[src/rtl/vend_controller.sv]
// Vending machine controller: coin credit accumulation, product vend handshake
// with ack timeout, and unit-by-unit change return.
module vend_controller #(
  parameter int CW    = 6,
  parameter int P_DEF = 3,
  parameter int TMO   = 255
) (
  input  logic          clk,
  input  logic          rst,
  input  logic          c5,
  input  logic          c10,
  input  logic          c25,
  input  logic          sel_v,
  input  logic [1:0]    sel_id,
  input  logic          cancel,
  input  logic          cfg_we,
  input  logic [1:0]    cfg_addr,
  input  logic [CW-1:0] cfg_price,
  output logic          vend_req,
  output logic [1:0]    vend_id,
  input  logic          vend_ack,
  output logic          chg_req,
  input  logic          chg_ack,
  output logic [CW-1:0] credit,
  output logic [1:0]    state,
  output logic          coin_rej,
  output logic          err
);

  typedef enum logic [1:0] {IDLE = 2'd0, CREDIT = 2'd1, VEND = 2'd2, CHANGE = 2'd3} state_t;

  localparam int TW = (TMO > 1) ? $clog2(TMO) : 1;

  state_t        st, st_nxt;
  logic [CW-1:0] credit_r, credit_nxt;
  logic [1:0]    vid_r, vid_nxt;
  logic [TW-1:0] cnt_r, cnt_nxt;
  logic          rej_r, rej_nxt, err_r, err_nxt;
  logic [CW-1:0] price [4];

  logic          coin_any, coin_ok, fundable;
  logic [CW+3:0] coin_sum;
  logic [CW-1:0] sel_price;

  // Widened so an overflowing coin sum is visible in the upper bits.
  function automatic logic [CW+3:0] coin_add(input logic [CW-1:0] base,
                                             input logic u1, input logic u2, input logic u5);
    logic [CW+3:0] s;
    s = {4'd0, base};
    if (u1) s = s + (CW+4)'(1);
    if (u2) s = s + (CW+4)'(2);
    if (u5) s = s + (CW+4)'(5);
    return s;
  endfunction

  assign coin_any  = c5 | c10 | c25;
  assign coin_sum  = coin_add(credit_r, c5, c10, c25);
  assign coin_ok   = coin_any && (coin_sum[CW+3:CW] == 4'd0);
  assign sel_price = price[sel_id];
  assign fundable  = sel_v && (sel_price != '0) && (credit_r >= sel_price);

  always_comb begin
    st_nxt     = st;
    credit_nxt = credit_r;
    vid_nxt    = vid_r;
    cnt_nxt    = cnt_r;
    rej_nxt    = 1'b0;
    err_nxt    = 1'b0;
    case (st)
      IDLE, CREDIT: begin
        if (coin_ok) begin
          credit_nxt = coin_sum[CW-1:0];
          st_nxt     = CREDIT;
        end else if (coin_any) begin
          rej_nxt = 1'b1;
        end
        if (st == CREDIT) begin
          if (fundable) begin
            credit_nxt = credit_nxt - sel_price;
            vid_nxt    = sel_id;
            cnt_nxt    = '0;
            st_nxt     = VEND;
          end else if (cancel) begin
            st_nxt = CHANGE;
          end
        end
      end
      VEND: begin
        rej_nxt = coin_any;
        if (vend_ack) begin
          st_nxt = (credit_r != '0) ? CHANGE : IDLE;
        end else if (cnt_r == TW'(TMO - 1)) begin
          // Dispenser never answered: refund the price and return it as change.
          credit_nxt = credit_r + price[vid_r];
          err_nxt    = 1'b1;
          st_nxt     = CHANGE;
        end else begin
          cnt_nxt = cnt_r + TW'(1);
        end
      end
      CHANGE: begin
        rej_nxt = coin_any;
        if (chg_ack) begin
          credit_nxt = credit_r - CW'(1);
          if (credit_r == CW'(1)) st_nxt = IDLE;
        end
      end
      default: st_nxt = IDLE;
    endcase
  end

  always_ff @(posedge clk) begin
    if (!rst) begin
      st       <= IDLE;
      credit_r <= '0;
      vid_r    <= '0;
      cnt_r    <= '0;
      rej_r    <= 1'b0;
      err_r    <= 1'b0;
      for (int i = 0; i < 4; i++) price[i] <= CW'(P_DEF);
    end else begin
      st       <= st_nxt;
      credit_r <= credit_nxt;
      vid_r    <= vid_nxt;
      cnt_r    <= cnt_nxt;
      rej_r    <= rej_nxt;
      err_r    <= err_nxt;
      if (cfg_we && (st == IDLE)) price[cfg_addr] <= cfg_price;
    end
  end

  assign vend_req = (st == VEND);
  assign chg_req  = (st == CHANGE);
  assign vend_id  = vid_r;
  assign credit   = credit_r;
  assign state    = st;
  assign coin_rej = rej_r;
  assign err      = err_r;

endmodule

[config.mk]
export PLATFORM = ihp-sg13g2
export DESIGN_NAME = vend_controller
export DESIGN_NICKNAME = d
export VERILOG_FILES = /design/src/rtl/vend_controller.sv
export SDC_FILE = /design/constraint.sdc
export NUM_CORES = 1
export LEC_CHECK = 0
export ABC_AREA = 0
export BUFFER_PORTS_ARGS = -buffer_cell sg13g2_buf_2
export CAP_MARGIN = 10
export CORE_MARGIN = 20
export CORE_UTILIZATION = 55
export DETAILED_ROUTE_END_ITERATION = 7
export PLACE_DENSITY = 0.75
export REMOVE_ABC_BUFFERS = 1
export SETUP_SLACK_MARGIN = 0.5
export SYNTH_ARGS = -nofsm -noshare
export SYNTH_HDL_FRONTEND = slang
export SYNTH_SLANG_ARGS = --single-unit
[constraint.sdc]
create_clock -name clk -period 2.3 [get_ports clk]
set_input_delay 0.46 -clock clk [delete_from_list [all_inputs] [get_ports clk]]
set_output_delay 0.46 -clock clk [all_outputs]
set_load 0.01 [all_outputs]
==> run summary, run 1 <==
WORST SETUP PATH
-------------------------------------------------------------------------------------------------
Worst-path fanout max                                                                           5
Most common cell type on the critical path                                           sg13g2_buf_1
R2R setup slack                                                                           0.38 ns
Endpoint of the most critical register-to-register path                                 credit[5]
Worst Setup End Kind                                                                    flip-flop
Setup CP Type                                                                              in2reg
Launch point of the worst reg-to-reg path                                               credit[0]
Critical Path Source Type                                                               input pin
Critical path data required time                                                          2.42 ns
CP Cell Sequence                                                                     buf_8 > and2_2 > xnor2_1 > buf_1 > nor2_1 > a221oi_1 > buf_1 > a221oi_1 > nand3b_1 > nand4_1 > buf_4 > buf_1 > a21oi_2 > nor4_2 > o21ai_1
Data arrival, critical path                                                               2.08 ns
Worst path max stage delay                                                                0.17 ns
Crit-path slowest cell                                                               sg13g2_xnor2_1
Worst r2r path cells                                                                           14

MIN PATH
-------------------------------------------------------------------------------------------------
Endpoint of the worst hold-timing path                                                 vend_id[0]
Hold path startpoint                                                                   vend_id[0]
Path class of the lowest-slack min-delay path                                             reg2reg
Number of cells on the worst hold path                                                          2

TIMING
-------------------------------------------------------------------------------------------------
Shortest clock period the worst path allows after layout                                  1.96 ns
Worst slew margin relative to its limit                                                     0.847
Unrepaired setup endpoints after global routing                                               yes
Count of pins over their slew limit                                                             0
Worst clock skew                                                                       0.00683 ns
Setup TNS                                                                                    0 ns
Final setup vio count                                                                           0
Post-route clock period utilization                                                         0.852
Final count of hold timing violations                                                           0
Max-fanout violation count                                                                      0
Max frequency                                                                             510 MHz
Min Hold Slack                                                                           0.306 ns
Slew of the pin with the lowest slew margin                                              0.383 ns

FLOORPLAN
-------------------------------------------------------------------------------------------------
Die height                                                                                 149 µm
# rows                                                                                         28
Area enclosed by the die boundary                                                       22200 µm²
Total number of tap cells                                                                       0
Boundary pin count                                                                             34
Standard cell core area                                                                 11500 µm²
Effective utilization at floorplan                                                          0.568
Overall die width                                                                          149 µm

CTS
-------------------------------------------------------------------------------------------------
Buffer cell driving the clock tree root                                              sg13g2_buf_4
Number of clock sinks                                                                          46
Number of buffers added to fix hold violations after cts                                        0
Clock buffers created by TritonCTS                                                              9
CTS Buffer Depth                                                                                2
Register clock-pin slew on the reported worst setup and hold paths                        0.05 ns
Clock latency on the worst-skew pair                                                      0.23 ns
Clock tree from TritonCTS                                                                    done
H-tree levels                                                                                   3

DRT
-------------------------------------------------------------------------------------------------
Number of DRC violations after detailed routing                                                 0
Length of routed wiring on Metal2                                                         7310 µm
Detailed Route WL                                                                        14200 µm
Number of search-and-repair iterations in the first detailed-routing pass                       4
Final antenna-violating net count                                                               0
Wire length on Metal4                                                                     1030 µm
Routed length on Metal3                                                                   5830 µm
Vias per cell                                                                                6.19
Mean routed wirelength per cell                                                           24.0 µm
Routed vias                                                                                  3650
Highest signal layer in the routed design                                                  Metal5
Count of routing violations after the opening detailed-route iteration                        346

PWR
-------------------------------------------------------------------------------------------------
Portion of total power attributed to combinational logic                                    0.464
Part of the power in the clock network                                                      0.114
Sw Share                                                                                    0.344
Internal power                                                                            1.94 mW
Leakage                                                                                    274 nW
Relative contribution of sequential cells to total power                                    0.422
Post-layout total power                                                                   2.95 mW
Net switching component of the power                                                      1.01 mW
Max rail drop VDD                                                                         6.72 mV
Power per standard cell area                                                           384 nW/µm²

GLOBAL ROUTE
-------------------------------------------------------------------------------------------------
Pin count of the biggest net entering global routing                                            9
Number of antenna violations at the first check in global routing                               0
GRT Util Overall                                                                           0.0860
Global-route wire length before repair                                                   21600 µm
Vias in the first global route                                                               3402
Gr ovfl total                                                                                   0

FINISH
-------------------------------------------------------------------------------------------------
Number of non-filler instances in the completed layout                                        590
Number of filler instances in the final layout                                                583
Share of final-layout standard cells stronger than drive strength 1                         0.159
Post-synthesis to final-layout area growth                                                  18.0%
Number of antenna repair diodes                                                                 0
Final nets                                                                                    610

PLACED DESIGN
-------------------------------------------------------------------------------------------------
Half-perimeter wire length of the detailed placement result                              10700 µm
Gpl congestion                                                                              0.498
Cell count after placement                                                                    538
PortBufs                                                                                       33

LOGIC SYNTHESIS
-------------------------------------------------------------------------------------------------
Cells taking the most area after synthesis                                           sg13g2_dfrbpq_1, sg13g2_mux4_1, sg13g2_nand2_1
Most common flop cell mapped by yosys                                                sg13g2_dfrbpq_1
Count leader, synth                                                                  sg13g2_nand2_1
Flop and latch count out of synthesis                                                          46
Synth Cell Area                                                                          6520 µm²
Most numerous cell types in the synthesized netlist                                  sg13g2_nand2_1, sg13g2_nor2_1, sg13g2_dfrbpq_1
Number of distinct library cell variants in the gate-level netlist after synthesis             34
Number of warnings printed during yosys synthesis                                               1
Synthesized area per cell                                                                14.1 µm²
Syn Inst Count                                                                                463
Share of Yosys cell area claimed by the top area cell type                                  0.346
Cell taking the most area after synthesis                                            sg13g2_dfrbpq_1
Sequential-to-total area share from yosys stat                                              0.346

RUN
-------------------------------------------------------------------------------------------------
Max-cap violations                                                                              0

STATUS
-------------------------------------------------------------------------------------------------
Outcome                                                                                 completed

-- how the worst max path moves through the flow --
stage | from | to | slack [ns] | cells after the start
floorplan | c5 | credit[3] | 0.28 | 10
global placement | sel_id[0] | cnt_r[3] | 0.01 | 11
detailed placement | sel_id[0] | cnt_r[5] | -0.07 | 11
CTS | sel_id[0] | cnt_r[4] | 0.49 | 13
global route | c5 | credit[3] | 0.28 | 14
finish | c5 | credit[5] | 0.34 | 15
-- sequential cells by signal, summed over array words and instances (netlist names), named ones only --
signal    count
cnt_r         8
coin_rej      1
credit        6
err           1
price        24
state         2
vend_id       2
-- metal layers --
layer | track usage | vias up
Metal5 | 0 | -
Metal4 | 0.00148 | 2
Metal3 | 0.126 | 183
Metal2 | 0.230 | 1624
Metal1 | - | 1841
-- final cells by class --
class | instances | area [µm²] | area share
tie cells | 46 | 334 | 0.0434
flip-flops and latches | 46 | 2260 | 0.294
clock inverters | 2 | 10.9 | 0.00142
inverters | 33 | 181 | 0.0236
clock buffers | 9 | 131 | 0.0170
repair buffers | 108 | 974 | 0.127
multi-input cells | 346 | 3800 | 0.494
-- cell usage in the layout (no fill, tap or decap), types with 9 or more instances in the layout --
master / synthesis / routed
sg13g2_a21oi_1: 32 / 27
sg13g2_a22oi_1: 12 / 12
sg13g2_and2_1: 16 / 15
sg13g2_buf_1: 21 / 62
sg13g2_buf_2: 4 / 37
sg13g2_buf_4: 8 / 14
sg13g2_dfrbpq_1: 46 / 41
sg13g2_inv_1: 33 / 34
sg13g2_mux4_1: 12 / 12
sg13g2_nand2_1: 57 / 49
sg13g2_nand3_1: 12 / 12
sg13g2_nor2_1: 52 / 43
sg13g2_nor2_2: 0 / 9
sg13g2_nor3_1: 21 / 20
sg13g2_o21ai_1: 44 / 44
sg13g2_tiehi: 1 / 46
sg13g2_xnor2_1: 23 / 23
-- what timing repair did --
| item | 4_1_cts | 5_1_grt |
|---|---|---|
| setup buffers | 23 | 18 |
| pin swaps | 14 | 21 |
| gates resized for setup | 16 | 31 |
| hold endpoints to repair | 0 | 0 |
| endpoints found under the setup margin | 19 | 18 |
-- kinds of logic after synthesis --
group                     count (synthesis)  synth area share
muxes                                    17            0.0843
buffers and inverters                    70            0.0921
other                                     1           0.00111
and+or+nand+nor                         198             0.257
DFF                                      46             0.346
AOI/OAI and AO/OA                       104             0.160
xor gates and xnor gates                 27            0.0601
-- power by group through the flow --
stage | clock [mW] | combinational [mW] | sequential [mW]
final | 0.336 | 1.37 | 1.25
after global routing | 0.370 | 1.48 | 1.25
after CTS | 0.339 | 1.24 | 1.24
after detailed placement | 0 | 1.15 | 1.25
after global placement | 0 | 1.12 | 1.25
after floorplan | 0 | 0.765 | 1.28
-- per-stage QoR --
step	setup WS (ns)	util	area, µm²
after CTS	0.491	0.646	7410
after global routing	0.279	0.670	7690
after global placement	0.0114	0.607	6970
after floorplan	0.283	-	6420
after detailed placement	-0.0672	0.607	6970
final	0.339	0.670	7690
-- critical path: cells and delay by family --
kind	cells	cell delay (ns)
AND/OR/NAND/NOR	5	0.56
buffers and inverters	5	0.50
AO/OA/AOI/OAI	4	0.39
XOR/XNOR	1	0.17
Note: power is estimated with default switching activity, not from simulation.
==> run 2: changes to the inputs <==
- CORE_ASPECT_RATIO: default -> 1.1
- CORE_UTILIZATION: 55 -> 25
- PLACE_DENSITY: 0.75 -> default
==> run 2 against run 1 <==
  * Count of clock-buffer cells in the layout unchanged
  * Critical path depth stayed put
  * Sequential share of layout area shrank 0.71 points
  * Total power grew 7.3%
  * Via count decreased by 2.9%
  * Register-to-register slack improved by 0.10 ns
  * Wire length is 0.37% higher
  * Maximum frequency increased by 3.9%
  * Worst hold slack got worse by 0.0097 ns
  * Largest cell class unchanged
  * Highest routed layer is now Metal4
==> run summary, run 2 (synthesis gave the netlist of run 1 again) <==
STATUS
----------------------------------------------------------------------------------------
Outcome                                                                        completed

TIMING
----------------------------------------------------------------------------------------
Count of pins over their slew limit                                                    0   unchanged
Slew of the pin with the lowest slew margin                                     0.467 ns   +0.0838 ns
Worst slew margin relative to its limit                                            0.814   -0.0334
Max frequency                                                                    530 MHz   +3.9%
Shortest clock period the worst path allows after layout                         1.89 ns   -0.0739 ns
Unrepaired setup endpoints after global routing                                      yes
Post-route clock period utilization                                                0.820   -0.0321
Max-fanout violation count                                                             0   unchanged
Worst clock skew                                                              0.00497 ns   -0.00186 ns
Final count of hold timing violations                                                  0   unchanged
Final setup vio count                                                                  0   unchanged

GLOBAL ROUTE
----------------------------------------------------------------------------------------
Gr ovfl total                                                                          0   unchanged
Metal3 track utilization from global routing                                      0.0720   -0.0537
Global-route wire length before repair                                          22200 µm   +2.9%
Fraction of Metal4 tracks used by global routing                                 0.00118   -0.000309
Number of antenna violations at the first check in global routing                      0   unchanged
Peak-usage layer in the global routing report                                     Metal2
GRT Util Overall                                                                  0.0470   -0.0390
Vias in the first global route                                                      3395   -0.21%
Metal2 track demand over resource                                                  0.119   -0.111
Pin count of the biggest net entering global routing                                   9   unchanged

FINISH
----------------------------------------------------------------------------------------
Number of flip-flops under the largest register name                                  24   unchanged
Highest-count cells in the layout ignoring fill and taps                    sg13g2_nand2_1, sg13g2_buf_1, sg13g2_tiehi
Number of antenna repair diodes                                                        0   unchanged
Share of final-layout standard cells stronger than drive strength 1                0.182   +0.0222
Post-synthesis to final-layout area growth                                         20.7%
Number of non-filler instances in the completed layout                               584   -1.0%
Final nets                                                                           604   -0.98%
Area of all placed cells without fillers                                        7870 µm²   +2.2%
Top register by number of flip-flops                                               price

FLOORPLAN
----------------------------------------------------------------------------------------
Total number of tap cells                                                              0   unchanged
# rows                                                                                44   +57%
Effective utilization at floorplan                                                 0.255   -0.313
Die height                                                                        209 µm   +41%
Standard cell core area                                                        25500 µm²   +120%
Boundary pin count                                                                    34   unchanged
Overall die width                                                                 194 µm   +30%
Area enclosed by the die boundary                                              40600 µm²   +83%

DRT
----------------------------------------------------------------------------------------
Routed vias                                                                         3543   -2.9%
Count of routing violations after the opening detailed-route iteration               211   -39%
Detailed Route WL                                                               14200 µm   +0.37%
Vias per cell                                                                       6.07   -1.9%
Number of search-and-repair iterations in the first detailed-routing pass              4   unchanged
Number of DRC violations after detailed routing                                        0   unchanged
Final antenna-violating net count                                                      0   unchanged
Mean routed wirelength per cell                                                  24.4 µm   +1.4%

PLACED DESIGN
----------------------------------------------------------------------------------------
Cell count after placement                                                           538   unchanged
PortBufs                                                                              33   unchanged
Half-perimeter wire length of the detailed placement result                     11100 µm   +4.3%
Standard cell area after detailed placement                                     6990 µm²   +0.18%
Gpl congestion                                                                     0.496   -0.58%

WORST SETUP PATH
----------------------------------------------------------------------------------------
Count of buffering cells on the critical path with inverters included                  6   +1
Worst path max stage delay                                                       0.25 ns   +0.08 ns
Most common cell type on the critical path                                  sg13g2_buf_1
Crit-path slowest cell                                                      sg13g2_mux4_1
Crit path max-delay family                                                  buffers and inverters
Worst Setup End Kind                                                           flip-flop
Critical path data required time                                                 2.36 ns   -0.06 ns
Setup CP Type                                                                     in2reg
Data arrival, critical path                                                      1.94 ns   -0.14 ns
Critical Path Source Type                                                      input pin
CP Cell Sequence                                                            buf_16 > mux4_1 > buf_1 > nor2_2 > nor4_1 > nor4_2 > o21ai_1 > buf_1 > nand2_2 > buf_1 > buf_1 > buf_1 > o21ai_1 > mux2_1 > nor2_1
Worst-path fanout max                                                                  7   +2

CTS
----------------------------------------------------------------------------------------
Number of buffers added to fix hold violations after cts                               0   unchanged
Clock latency on the worst-skew pair                                             0.18 ns   -0.05 ns
Buffer cell driving the clock tree root                                     sg13g2_buf_8
Register clock-pin slew on the reported worst setup and hold paths               0.03 ns   -0.02 ns
H-tree levels                                                                          3   unchanged
Clock tree from TritonCTS                                                           done
Clock buffers created by TritonCTS                                                     9   unchanged
Number of clock sinks                                                                 46   unchanged
CTS Buffer Depth                                                                       2   unchanged

PWR
----------------------------------------------------------------------------------------
Leakage                                                                          1130 nW   +310%
Power per standard cell area                                                  403 nW/µm²   +5.0%
Max rail drop VDD                                                                4.16 mV   -38%

MIN PATH
----------------------------------------------------------------------------------------
Path class of the lowest-slack min-delay path                                    reg2reg

RUN
----------------------------------------------------------------------------------------
Max-cap violations                                                                     0   unchanged

## run 2: final cells by class
cell class              instances  area, µm²
inverters                      33        183
clock inverters                 2       10.9
repair buffers                102       1030
tie cells                      46        334
multi-input cells             346       3840
flip-flops and latches         46       2260
clock buffers                   9        212
fillers                      1746      17700
## run 2: per-stage QoR
stage	total power [mW]	worst slack [ns]	TNS [ns]	hold slack [ns]	util
final	3.17	0.413	0	0.296	0.308
after global routing	3.34	0.324	0	0.323	0.308
after CTS	3.07	0.478	0	0.301	0.297
after detailed placement	2.43	-0.0485	-0.243	0.290	0.274
after global placement	2.43	-0.0279	-0.0624	0.286	0.274
after floorplan	2.05	0.283	0	0.273	-
## run 2: repair_timing
action	CTS	global route
pin swaps	14	20
setup endpoints to repair	20	20
setup buffers	25	10
resized for setup	34	35
## run 2: routing by layer
layer,routed length [µm],vias up
Metal1,-,1834
Metal2,7580,1594
Metal3,6010,115
Metal4,639,0
Metal5,0,-
## run 2: worst reg2reg max path: stages (launching register included)
cell and delay (ns):
sg13g2_dfrbpq_1 0.24, sg13g2_buf_2 0.14, sg13g2_and3_1 0.15, sg13g2_and2_1 0.12, sg13g2_a221oi_1 0.09, sg13g2_buf_1 0.11, sg13g2_a221oi_1 0.22, sg13g2_nand3b_1 0.13
sg13g2_nand4_1 0.12, sg13g2_buf_4 0.12, sg13g2_xnor2_1 0.09, sg13g2_a22oi_1 0.09, sg13g2_a21oi_1 0.08
## run 2: final timing paths
path                                    end         from  slack, ns  cells past startpoint
worst min-delay path            price[3][1]  price[3][1]       0.30                      2
worst max-delay path               state[1]    sel_id[0]       0.41                     15
worst max register to register    credit[3]    credit[1]       0.48                     12
worst min register to register  price[3][1]  price[3][1]       0.30                      2
## run 2: report_power, final
| part | switching (mW) | internal, mW |
|---|---|---|
| registers | 0.0745 | 1.18 |
| logic | 0.736 | 0.673 |
| clock network | 0.216 | 0.290 |
